==> src/rtl/ticket_pkg.sv <==
// Shared types and constants for the change dispenser: FSM states, handshake
// phases, hopper denomination codes and the slot helpers used for sequencing.
package ticket_pkg;

  typedef enum logic [2:0] {
    ST_IDLE,
    ST_LOAD,
    ST_TKT,
    ST_C10,
    ST_C5,
    ST_C1,
    ST_FIN,
    ST_FAULT
  } state_t;

  typedef enum logic [1:0] {
    PH_IDLE,
    PH_HI,
    PH_LO
  } phase_t;

  localparam logic [1:0] SEL_NONE = 2'b00;
  localparam logic [1:0] SEL_1    = 2'b01;
  localparam logic [1:0] SEL_5    = 2'b10;
  localparam logic [1:0] SEL_10   = 2'b11;

  localparam int BCD_W   = 4;
  localparam int MAX_QTY = 3;
  localparam int N_SLOT  = 4;

  localparam logic [BCD_W-1:0] BCD_MAX  = 4'd9;
  localparam logic [BCD_W-1:0] BCD_FIVE = 4'd5;

  // Dispensing slots in issue order: 0=ticket, 1=ten, 2=five, 3=one.
  function automatic state_t slot_state(int s);
    case (s)
      0:       return ST_TKT;
      1:       return ST_C10;
      2:       return ST_C5;
      default: return ST_C1;
    endcase
  endfunction

  function automatic int state_slot(state_t st);
    case (st)
      ST_C10:  return 1;
      ST_C5:   return 2;
      ST_C1:   return 3;
      default: return 0;
    endcase
  endfunction

  function automatic state_t first_pending(logic [N_SLOT-1:0] nz);
    state_t st;
    st = ST_FIN;
    for (int i = N_SLOT - 1; i >= 0; i--) begin
      if (nz[i]) st = slot_state(i);
    end
    return st;
  endfunction

  function automatic logic [1:0] state_sel(state_t st);
    case (st)
      ST_C10:  return SEL_10;
      ST_C5:   return SEL_5;
      ST_C1:   return SEL_1;
      default: return SEL_NONE;
    endcase
  endfunction

endpackage

==> src/rtl/hs_channel.sv <==
// One four-phase req/ack engine: waits for ack high, then ack low, with a
// per-phase timeout. The owner routes ack in and req out.
module hs_channel
  import ticket_pkg::*;
#(
  parameter int ACK_TIMEOUT = 255
) (
  input  logic clk,
  input  logic rst,
  input  logic go,
  input  logic ack,
  output logic accept,
  output logic done,
  output logic timeout
);

  localparam int TW = $clog2(ACK_TIMEOUT + 1);

  phase_t          phase_reg;
  logic   [TW-1:0] timer_reg;
  logic            stalled;

  always_comb begin
    accept  = (phase_reg == PH_HI) && ack;
    done    = (phase_reg == PH_LO) && !ack;
    stalled = ((phase_reg == PH_HI) && !ack) || ((phase_reg == PH_LO) && ack);
    timeout = stalled && (timer_reg == TW'(ACK_TIMEOUT - 1));
  end

  // done and go may coincide: the next item starts on the same edge.
  always_ff @(posedge clk or posedge rst) begin
    if (rst) begin
      phase_reg <= PH_IDLE;
      timer_reg <= '0;
    end else begin
      case (phase_reg)
        PH_IDLE: begin
          timer_reg <= '0;
          if (go) phase_reg <= PH_HI;
        end
        PH_HI: begin
          if (accept) begin
            phase_reg <= PH_LO;
            timer_reg <= '0;
          end else if (timeout) begin
            phase_reg <= PH_IDLE;
            timer_reg <= '0;
          end else begin
            timer_reg <= timer_reg + TW'(1);
          end
        end
        PH_LO: begin
          if (done) begin
            phase_reg <= go ? PH_HI : PH_IDLE;
            timer_reg <= '0;
          end else if (timeout) begin
            phase_reg <= PH_IDLE;
            timer_reg <= '0;
          end else begin
            timer_reg <= timer_reg + TW'(1);
          end
        end
        default: begin
          phase_reg <= PH_IDLE;
          timer_reg <= '0;
        end
      endcase
    end
  end

endmodule

==> src/rtl/change_dispenser.sv <==
// Turns a completed sale into ticket prints and 10/5/1 coin hand-outs through
// a single shared handshake engine; reports busy, done and a sticky fault.
module change_dispenser
  import ticket_pkg::*;
#(
  parameter int ACK_TIMEOUT = 255,
  parameter int CNT_W       = 4
) (
  input  logic       CLK,
  input  logic       RD,
  input  logic       START,
  input  logic [7:0] REST_IN,
  input  logic [1:0] QUA_IN,
  output logic       TKT_REQ,
  input  logic       TKT_ACK,
  output logic       HOP_REQ,
  output logic [1:0] HOP_SEL,
  input  logic       HOP_ACK,
  output logic       BUSY,
  output logic       DONE,
  output logic       FAULT
);

  state_t state_reg, state_next;

  logic [7:0] rest_reg;
  logic [1:0] qua_reg;

  logic [N_SLOT-1:0][CNT_W-1:0] cnt_reg;
  logic [N_SLOT-1:0][CNT_W-1:0] load_cnt;
  logic [N_SLOT-1:0]            nz;

  logic [BCD_W-1:0] tens, units;
  logic             bcd_bad, has_five, load_en, dispensing;
  int               cur_slot;

  logic go, ch_ack, ch_accept, ch_done, ch_timeout;

  logic       tkt_req_reg, hop_req_reg, busy_reg, done_reg, fault_reg;
  logic       tkt_req_next, hop_req_next, busy_next, done_next, fault_next;
  logic [1:0] hop_sel_reg, hop_sel_next;

  always_comb begin
    tens     = rest_reg[7:4];
    units    = rest_reg[3:0];
    bcd_bad  = (tens > BCD_MAX) || (units > BCD_MAX);
    has_five = (units >= BCD_FIVE);
    load_cnt[0] = CNT_W'(qua_reg);
    load_cnt[1] = CNT_W'(tens);
    load_cnt[2] = CNT_W'(has_five);
    load_cnt[3] = CNT_W'(has_five ? units - BCD_FIVE : units);
    load_en     = (state_reg == ST_LOAD) && !bcd_bad;
    dispensing  = (state_reg == ST_TKT) || (state_reg == ST_C10) ||
                  (state_reg == ST_C5)  || (state_reg == ST_C1);
    cur_slot    = state_slot(state_reg);
  end

  always_comb begin
    ch_ack = 1'b0;
    if (state_reg == ST_TKT) ch_ack = TKT_ACK;
    else if (dispensing)     ch_ack = HOP_ACK;
  end

  hs_channel #(
    .ACK_TIMEOUT(ACK_TIMEOUT)
  ) u_channel (
    .clk    (CLK),
    .rst    (RD),
    .go     (go),
    .ack    (ch_ack),
    .accept (ch_accept),
    .done   (ch_done),
    .timeout(ch_timeout)
  );

  always_ff @(posedge CLK or posedge RD) begin
    if (RD) begin
      rest_reg <= '0;
      qua_reg  <= '0;
    end else if ((state_reg == ST_IDLE) && START) begin
      rest_reg <= REST_IN;
      qua_reg  <= QUA_IN;
    end
  end

  for (genvar gi = 0; gi < N_SLOT; gi++) begin : g_cnt
    always_ff @(posedge CLK or posedge RD) begin
      if (RD)
        cnt_reg[gi] <= '0;
      else if (load_en)
        cnt_reg[gi] <= load_cnt[gi];
      else if (ch_done && (cur_slot == gi))
        cnt_reg[gi] <= cnt_reg[gi] - CNT_W'(1);
    end
  end

  always_ff @(posedge CLK or posedge RD) begin
    if (RD) begin
      state_reg   <= ST_IDLE;
      tkt_req_reg <= 1'b0;
      hop_req_reg <= 1'b0;
      hop_sel_reg <= SEL_NONE;
      busy_reg    <= 1'b0;
      done_reg    <= 1'b0;
      fault_reg   <= 1'b0;
    end else begin
      state_reg   <= state_next;
      tkt_req_reg <= tkt_req_next;
      hop_req_reg <= hop_req_next;
      hop_sel_reg <= hop_sel_next;
      busy_reg    <= busy_next;
      done_reg    <= done_next;
      fault_reg   <= fault_next;
    end
  end

  // Pending mask covers only the current slot (if more remain) and later ones.
  always_comb begin
    state_next = state_reg;
    go         = 1'b0;
    nz         = '0;
    case (state_reg)
      ST_IDLE: if (START) state_next = ST_LOAD;
      ST_LOAD: begin
        if (bcd_bad) begin
          state_next = ST_FAULT;
        end else begin
          for (int i = 0; i < N_SLOT; i++) nz[i] = (load_cnt[i] != '0);
          state_next = first_pending(nz);
          go         = (state_next != ST_FIN);
        end
      end
      ST_TKT, ST_C10, ST_C5, ST_C1: begin
        if (ch_timeout) begin
          state_next = ST_FAULT;
        end else if (ch_done) begin
          for (int i = 0; i < N_SLOT; i++) begin
            if (i > cur_slot)       nz[i] = (cnt_reg[i] != '0);
            else if (i == cur_slot) nz[i] = (cnt_reg[i] > CNT_W'(1));
          end
          state_next = first_pending(nz);
          go         = (state_next != ST_FIN);
        end
      end
      ST_FIN:   state_next = ST_IDLE;
      ST_FAULT: state_next = ST_FAULT;
      default:  state_next = ST_IDLE;
    endcase
  end

  always_comb begin
    tkt_req_next = tkt_req_reg;
    hop_req_next = hop_req_reg;
    hop_sel_next = hop_sel_reg;
    if (go) begin
      tkt_req_next = (state_next == ST_TKT);
      hop_req_next = (state_next != ST_TKT);
      hop_sel_next = state_sel(state_next);
    end else if (ch_accept || ch_timeout) begin
      tkt_req_next = 1'b0;
      hop_req_next = 1'b0;
      hop_sel_next = SEL_NONE;
    end
    busy_next  = (state_next != ST_IDLE) && (state_next != ST_FAULT);
    done_next  = (state_next == ST_FIN);
    fault_next = (state_next == ST_FAULT);
  end

  assign TKT_REQ = tkt_req_reg;
  assign HOP_REQ = hop_req_reg;
  assign HOP_SEL = hop_sel_reg;
  assign BUSY    = busy_reg;
  assign DONE    = done_reg;
  assign FAULT   = fault_reg;

endmodule
==> config.mk <==
export PLATFORM = asap7
export DESIGN_NAME = change_dispenser
export DESIGN_NICKNAME = d
export VERILOG_FILES = /design/src/rtl/ticket_pkg.sv /design/src/rtl/hs_channel.sv /design/src/rtl/change_dispenser.sv
export SDC_FILE = /design/constraint.sdc
export NUM_CORES = 1
export LEC_CHECK = 0
export BUFFER_PORTS_ARGS = -buffer_cell BUFx4_ASAP7_75t_R
export CORE_MARGIN = 3
export CORE_UTILIZATION = 45
export CORNER = BC
export DETAILED_ROUTE_END_ITERATION = 8
export GPL_TIMING_DRIVEN = 0
export SLEW_MARGIN = 40
export SYNTH_ARGS = -nofsm -noshare
export SYNTH_HDL_FRONTEND = slang
export SYNTH_SLANG_ARGS = --single-unit
export TNS_END_PERCENT = 10
==> constraint.sdc <==
# times in ps, capacitances in fF
create_clock -name CLK -period 290 [get_ports CLK]
set_clock_uncertainty 5 [all_clocks]
set_input_delay 0 -clock CLK [delete_from_list [all_inputs] [get_ports CLK]]
set_output_delay 0 -clock CLK [all_outputs]
set_load 3 [all_outputs]
==> flow_summary.ini, run 1 <==
[critical_path]
worstReg2RegEnd = HOP_SEL[1]
critPathKind = reg -> reg
endpoint_kind = flop
arrival_ps = 283
r2r_cells = 9
crit_fanout = 7
setup.worst_path.start_class = flop
r2r_start = state_reg[2]
r2r_setup_slack_ps = 32
required_ps = 315
worstSetupStartpoint = state_reg[2]

[clocking]
cts-root-buf = BUFx2
cts_resized = 0
postCtsSetupRepairBufs = 0
cts_tree = done
clk_latency_ps = 40
cts_buffers = 5
htreeDepth = 2
cts.clk_slew.worst_paths_ps = 29
clockBufferDepth = 2
hold_buffers = 33
clkSinkCount = 46

[drt]
ant_nets = 0
drt_iter0_markers = 60
wl_m3_um = 371
wl_per_cell_um = 1.60
vias = 2806
wl_m4_um = 49
drt-total-wl_um = 744
drc_errors = 0
wl_m2_um = 301
vias_per_cell = 6.05
first_pass_iters = 3

[global_routing]
grt.total_usage_pct = 3.73
grt_overflow = 0
first_global_vias = 2707
grt_max_degree = 47
grt_first_pass_wirelength_um = 1230

[yosys]
synth_top_cell_area_share_pct = 42.5
syn_area_per_cell_um2 = 0.142
seq_area_frac_synth_pct = 42.5
synth_seq_cells = 46
synth_comb_area_leader = simple AND/OR/NAND/NOR gates
yosys.area_share.simple_pct = 29.4
synth_area_leader_cell = DFFASRHQNx1
synthAdderAreaFrac_pct = 0
ys_warn_count = 1
syn-cell-area_um2 = 41.1
syn_inst = 290
synth_compound_gate_area_share_pct = 15.7
ys_types = 36
synth_area_leaders = DFFASRHQNx1, XNOR2x2, AND3x1, NAND2x1, OA21x2
synth_xor_area_share_pct = 7.03

[timing]
max_slew_margin_pct = 52.0
tightest_slew_ps = 153
drv_slew = 0
layout_min_cycle_time_ps = 258
rsz0062_at_grt = false
fmax_mhz = 3880
finalWorstSetupSlack_ps = 32.1
fin_crit_sh_pct = 88.9
hold_violations = 0
finalSetupTns_ps = 0
setup_viol = 0

[outcome]
outcome = complete, no violations

[floorplanning]
core-area_um2 = 87.2
rows = 34
dieArea_um2 = 242
io_pins = 22
die_h_um = 15.6
dieWidth_um = 15.6
initial_utilization_pct = 47.1

[power_and_ir_drop]
ir_drop_v = 0.00540
p_total_w = 0.00128
p_leak_nw = 26.7
power_density_mw_per_mm2 = 25600

[min_path]
hp-class = in -> async

[finish]
syn2layout_area_growth_pct = 22.0
n_fill_cell = 511
stdcell_count = 464
num_antenna_cells = 0
largest_reg_flops = 16
drive_above_1_share_pct = 40.2
nets = 411

[run]
maxCapViolCount = 0

[place]
globalplace.congestion = 0.529
dpl.hpwl_um = 558
io_buffers = 21
dp.cells = 424
dp_slack_ps = 35.2
## cell families after synthesis
group	count (synthesis)
buf+inv	33
other cells	1
compound gates	61
simple gates	131
xor+xnor	18
flops	46
## report_power, final
part,switching (W),internal [W]
sequential,0.0000760,0.000325
combinational,0.000356,0.000423
clock,0.0000720,0.0000322
## cell type report
type                       count  area (um^2)  share of cell area (%)
inverter                      23         1.17                    2.33
buffer                        10         1.02                    2.04
sequential                    46         17.4                    34.8
multi-input combinational    210         21.4                    42.8
timing repair buffer          54         4.55                    9.08
tie                           46         2.01                    4.02
tap                           68         1.98                    3.96
clock buffer                   7        0.510                    1.02
## layer usage
| metal | global-route usage (%) | vias up | part of all wire, % |
|---|---|---|---|
| M7 | 0 | - | 0 |
| M6 | 0 | 0 | 0 |
| M5 | 0.977 | 0 | 2.8 |
| M4 | 1.55 | 15 | 6.6 |
| M3 | 7.69 | 72 | 50 |
| M2 | 7.80 | 1576 | 40 |
| M1 | - | 1143 | - |
## stage by stage
stage	utilization, %	hold WS, ps	instance area [um^2]
floorplan	-	-0.117	43.0
global placement	54.1	16.9	47.2
detailed placement	54.1	17.0	47.2
CTS	57.4	2.61	50.1
global route	57.4	2.44	50.1
finish	57.4	0.125	50.1
## worst max-delay path by stage
stage	slack [ps]	to	cells past startpoint
after floorplan	50	HOP_SEL[1]	9
after global placement	35	HOP_SEL[1]	9
after detailed placement	35	HOP_SEL[1]	9
after CTS	32	HOP_SEL[1]	9
after global routing	23	HOP_SEL[1]	9
final	32	HOP_SEL[1]	9
## critical path, stage by stage, from the launching register on
cell	delay, ps
DFFASRHQNx1	46
BUFx6f	19
INVx5	9
AO211x2	25
AOI21x1	16
OA211x2	32
OR4x1	34
AO32x1	32
NOR3x1	11
AO221x2	16
## synthesized netlist by cell type (all sizes together)
library cell / n
OAI22: 1
INV: 23
AND2: 24
TIEHI: 1
AO32: 3
AND3: 32
DFFASRHQN: 46
OR4: 3
OR3: 14
AO211: 1
NOR2: 18
OA211: 3
OA22: 1
OAI21: 2
NOR3: 1
OR2: 5
XOR2: 2
NAND2: 27
BUF: 10
NAND3: 2
OA21: 22
OR5: 1
AOI21: 4
XNOR2: 16
AO221: 2
AO21: 22
AND4: 4
## cells in the final DEF (no fill, tap or decap), types with 2 or more instances in the layout
cell and instances:
AO21x1 20, BUFx2 46, OR4x1 3, OA211x2 3, OA21x2 22, NAND2x1 27, AND2x2 23, INVx1 19
AND3x2 2, DFFASRHQNx1 46, OR2x2 4, TIEHIx1 46, OAI21x1 2, AOI21x1 4, AO221x2 2, AND4x1 4
AND3x1 29, AO21x2 2, XOR2x2 2, NAND3x1 2, OR3x2 3, AO32x1 3, BUFx4 21, INVx5 2
BUFx6f 4, NOR2x1 18, OR3x1 11, XNOR2x2 16
No activity file was read; power rests on OpenSTA's default activity.
==> inputs of run 2 (changes only) <==
--- a/config.mk
+++ b/config.mk
@@ -6,7 +6,7 @@
 export NUM_CORES = 1
 export LEC_CHECK = 0
 export BUFFER_PORTS_ARGS = -buffer_cell BUFx4_ASAP7_75t_R
-export CORE_MARGIN = 3
+export CORE_MARGIN = 0.75
 export CORE_UTILIZATION = 45
 export CORNER = BC
 export DETAILED_ROUTE_END_ITERATION = 8
==> flow_summary.ini, run 2 (same netlist as run 1, synthesis figures left out) <==
[outcome]
outcome = complete, no violations

[drt]
vias_per_cell = 6.18
drc_errors = 0
drt-total-wl_um = 717
drt_iter0_markers = 90
wl_per_cell_um = 1.53
first_pass_iters = 3
ant_nets = 0
vias = 2900

[critical_path]
arrival_ps = 287
critical_path.max_stage_delay_ps = 47
required_ps = 316
setup.worst_path.start_class = flop
r2r_start = state_reg[2]
worstReg2RegEnd = HOP_SEL[1]
path_delay_family = compound AO/OA/AOI/OAI gates
r2r_cells = 9
crit_chain = BUFx6f -> INVx5 -> AO211x2 -> AOI21x1 -> OA211x2 -> OR4x1 -> AO32x1 -> NOR3x1 -> AO221x2
critPathBufInv = 2
endpoint_kind = flop
critPathKind = reg -> reg
r2r_setup_slack_ps = 29
slowest_stage = DFFASRHQNx1
crit_fanout = 7

[finish]
n_fill_cell = 493
syn2layout_area_growth_pct = 23.3
mostFrequentLayoutCells = DFFASRHQNx1, TIEHIx1, BUFx2
multi_input_area_um2 = 21.4
num_antenna_cells = 0
drive_above_1_share_pct = 40.6
stdcell_area_um2 = 50.7
utilization_pct = 56.4
ff_latch_area_um2 = 17.4
nets = 413
largest_reg_flops = 16

[timing]
drv_slew = 0
layout_min_cycle_time_ps = 261
hold_violations = 0
finalSetupTns_ps = 0
tightest_slew_ps = 152
finalWorstSetupSlack_ps = 28.8
fmax_mhz = 3830
fin_crit_sh_pct = 90.1
max_slew_margin_pct = 52.6
rsz0062_at_grt = false
setup_viol = 0

[clocking]
cts.clk_slew.worst_paths_ps = 33
cts_resized = 0
cts-root-buf = BUFx2
postCtsSetupRepairBufs = 0
cts_tree = done
clkSinkCount = 46
clockBufferDepth = 2
cts_buffers = 5
clk_latency_ps = 42
htreeDepth = 2
hold_buffers = 34

[floorplanning]
core-area_um2 = 89.8
io_pins = 22
die_h_um = 11.1
dieArea_um2 = 122
initial_utilization_pct = 45.7
rows = 35
dieWidth_um = 11.1

[run]
maxCapViolCount = 0

[power_and_ir_drop]
power_density_mw_per_mm2 = 26300
ir_drop_v = 0.00682
p_total_w = 0.00133
p_leak_nw = 27.2

[place]
dpl.hpwl_um = 516
dp_slack_ps = 35.1
globalplace.congestion = 0.542
place_area_um2 = 47.2
io_buffers = 21

[min_path]
holdPathStages = 5
hp-class = in -> reg
hold_start = QUA_IN[1]
hold_path_end = qua_reg[1]

[global_routing]
first_global_vias = 2726
grt.total_usage_pct = 7.60
grt_max_degree = 47
grt_overflow = 0
grt_first_pass_wirelength_um = 1220
[run 2: changes by cell type in the layout (fill, tap and decap cells not counted), sizes merged]
cell  before  now
BUF       71   73
INV       23   24
[run 2: routing by layer]
metal	routed length [um]	share of wire [%]	track usage (%)	vias to the layer above
M1	-	-	-	1148
M2	286	40	17.5	1652
M3	382	53	16.1	83
M4	33	4.6	1.58	17
M5	14	2.0	1.78	0
M6	0	0	0	0
M7	0	0	0	-
[run 2: worst reg2reg max path: stages, from the launching register on]
cell and delay, ps:
DFFASRHQNx1 47, BUFx6f 19, INVx5 12, AO211x2 26, AOI21x1 17, OA211x2 33
OR4x1 35, AO32x1 33, NOR3x1 11, AO221x2 16
[run 2: worst max path at each step]
| stage | from | endpoint | slack (ps) | cells after the start |
|---|---|---|---|---|
| after floorplan | state_reg[2] | HOP_SEL[1] | 50 | 9 |
| after global placement | state_reg[2] | HOP_SEL[1] | 35 | 9 |
| after detailed placement | state_reg[2] | HOP_SEL[1] | 35 | 9 |
| after CTS | state_reg[2] | HOP_SEL[1] | 31 | 9 |
| after global routing | state_reg[2] | HOP_SEL[1] | 22 | 9 |
| final | state_reg[2] | HOP_SEL[1] | 29 | 9 |
[run 2: final cells by class]
cell class | count | area share, %
tie | 46 | 3.97
timing repair buffer | 56 | 9.27
tap | 70 | 4.03
clock buffer | 7 | 1.53
multi-input combinational | 210 | 42.3
sequential | 46 | 34.4
inverter | 23 | 2.30
buffer | 10 | 2.01
clock inverter | 1 | 0.173
[run 2: power by group]
group | internal [W] | leakage (nW) | switching (W) | total [W]
Combinational | 0.000423 | 21.4 | 0.000361 | 0.000784
Sequential | 0.000325 | 5.10 | 0.0000765 | 0.000401
Clock | 0.0000650 | 0.663 | 0.0000809 | 0.000146
[run 2: per-stage QoR]
step	hold WS (ps)	std cells
5_1_grt	2.93	469
6_report	4.42	469
2_1_floorplan	-0.117	335
4_1_cts	0.374	468
3_3_place_gp	16.8	426
3_5_place_dp	16.9	426
==> inputs of run 3 (changes only) <==
--- a/config.mk
+++ b/config.mk
@@ -11,6 +11,7 @@
 export CORNER = BC
 export DETAILED_ROUTE_END_ITERATION = 8
 export GPL_TIMING_DRIVEN = 0
+export PLACE_DENSITY_LB_ADDON = 0.2
 export SLEW_MARGIN = 40
 export SYNTH_ARGS = -nofsm -noshare
 export SYNTH_HDL_FRONTEND = slang
==> flow_summary.ini, run 3 (same netlist as run 1, synthesis figures left out) <==
[outcome]
outcome = complete, no violations

[finish]
nets = 411
stdcell_count = 466
syn2layout_area_growth_pct = 22.1
stdcell_area_um2 = 50.2
drive_above_1_share_pct = 40.2
num_antenna_cells = 0
mostFrequentLayoutCells = DFFASRHQNx1, TIEHIx1, BUFx2
largest_reg_flops = 16
utilization_pct = 55.8

[timing]
tightest_slew_ps = 151
layout_min_cycle_time_ps = 258
fin_crit_sh_pct = 88.8
rsz0062_at_grt = false
drv_slew = 0
hold_violations = 0
max_slew_margin_pct = 52.7
setup_viol = 0
finalSetupTns_ps = 0
fmax_mhz = 3880

[drt]
wl_m2_um = 264
drt-total-wl_um = 671
drc_errors = 0
first_pass_iters = 3
wl_m4_um = 33
vias = 2815
ant_nets = 0
wl_per_cell_um = 1.44
vias_per_cell = 6.04
wl_m3_um = 365
drt_iter0_markers = 53

[critical_path]
r2r_setup_slack_ps = 32
critPathKind = reg -> reg
arrival_ps = 280
setup.worst_path.start_class = flop
required_ps = 312
endpoint_kind = flop
crit_fanout = 5

[clocking]
cts_tree = done
clk_latency_ps = 41
cts-root-buf = BUFx2
cts.clk_slew.worst_paths_ps = 29
htreeDepth = 2
postCtsSetupRepairBufs = 0
hold_buffers = 33
cts_resized = 0
cts_buffers = 5
clockBufferDepth = 2
clkSinkCount = 46

[floorplanning]
die_h_um = 11.1
io_pins = 22
core-area_um2 = 89.8
rows = 35
dieArea_um2 = 122
dieWidth_um = 11.1
initial_utilization_pct = 45.7

[global_routing]
grt_max_degree = 47
grt_overflow = 0
grt_first_pass_wirelength_um = 1170
first_global_vias = 2698
grt.total_usage_pct = 7.13

[place]
globalplace.congestion = 0.559
place_area_um2 = 47.2
io_buffers = 21
dpl.hpwl_um = 492
dp.cells = 426

[min_path]
hp-class = in -> async

[power_and_ir_drop]
p_leak_nw = 26.7
p_total_w = 0.00128
ir_drop_v = 0.00584
power_density_mw_per_mm2 = 25600

[run]
maxCapViolCount = 0
[run 3: cell types whose count changed in the layout (fill, tap and decap cells not counted), sizes merged]
cell,previous run,this run
INV,24,23
BUF,73,71
[run 3: metal layers]
metal  track usage (%)  share of wire [%]
M2                15.3                 39
M3                16.0                 54
M4                1.88                4.9
M5                1.30                1.3
M6                   0                  0
M7                   0                  0
[run 3: power by group]
| group | switching, W | total [W] | leakage (nW) | internal, W |
|---|---|---|---|---|
| registers | 0.0000754 | 0.000400 | 5.10 | 0.000325 |
| logic | 0.000356 | 0.000778 | 21.3 | 0.000423 |
| clock network | 0.0000723 | 0.000105 | 0.304 | 0.0000322 |
| total | 0.000503 | 0.00128 | 26.7 | 0.000779 |
[run 3: final cells by class]
class / instances / area (um^2)
tie cells: 46 / 2.01
inverters: 23 / 1.17
plain buffers: 10 / 1.02
multi-input cells: 210 / 21.4
clock buffers: 7 / 0.510
well taps: 70 / 2.04
repair buffers: 54 / 4.55
fillers: 498 / 39.7
flip-flops and latches: 46 / 17.4
[run 3: worst paths after layout]
path	from	end	depth (start not counted)
worst max-delay path	u_channel.phase_reg[0]	HOP_SEL[1]	8
worst min register to register	HOP_SEL[0]	HOP_SEL[0]	2
worst max register to register	u_channel.phase_reg[0]	HOP_SEL[1]	8
worst min-delay path	RD	u_channel.timer_reg[6]	3
max in group asynchronous	RD	qua_reg[0]	3
min in group CLK	TKT_ACK	u_channel.phase_reg[1]	5
[run 3: critical path, cell delays in order, from the launching register on]
cell         delay [ps]
DFFASRHQNx1          50
INVx1                16
AND2x2               22
OA211x2              28
AO21x2               23
NAND3x1              24
AND3x2               32
AND4x1               23
AO221x2              21
[run 3: metrics by stage]
step | hold slack, ps | setup slack [ps]
final | 1.09 | 32.3
after detailed placement | 16.9 | 37.5
after CTS | 1.87 | 33.0
after floorplan | -0.117 | 49.8
after global placement | 16.7 | 37.0
after global routing | 2.10 | 24.5
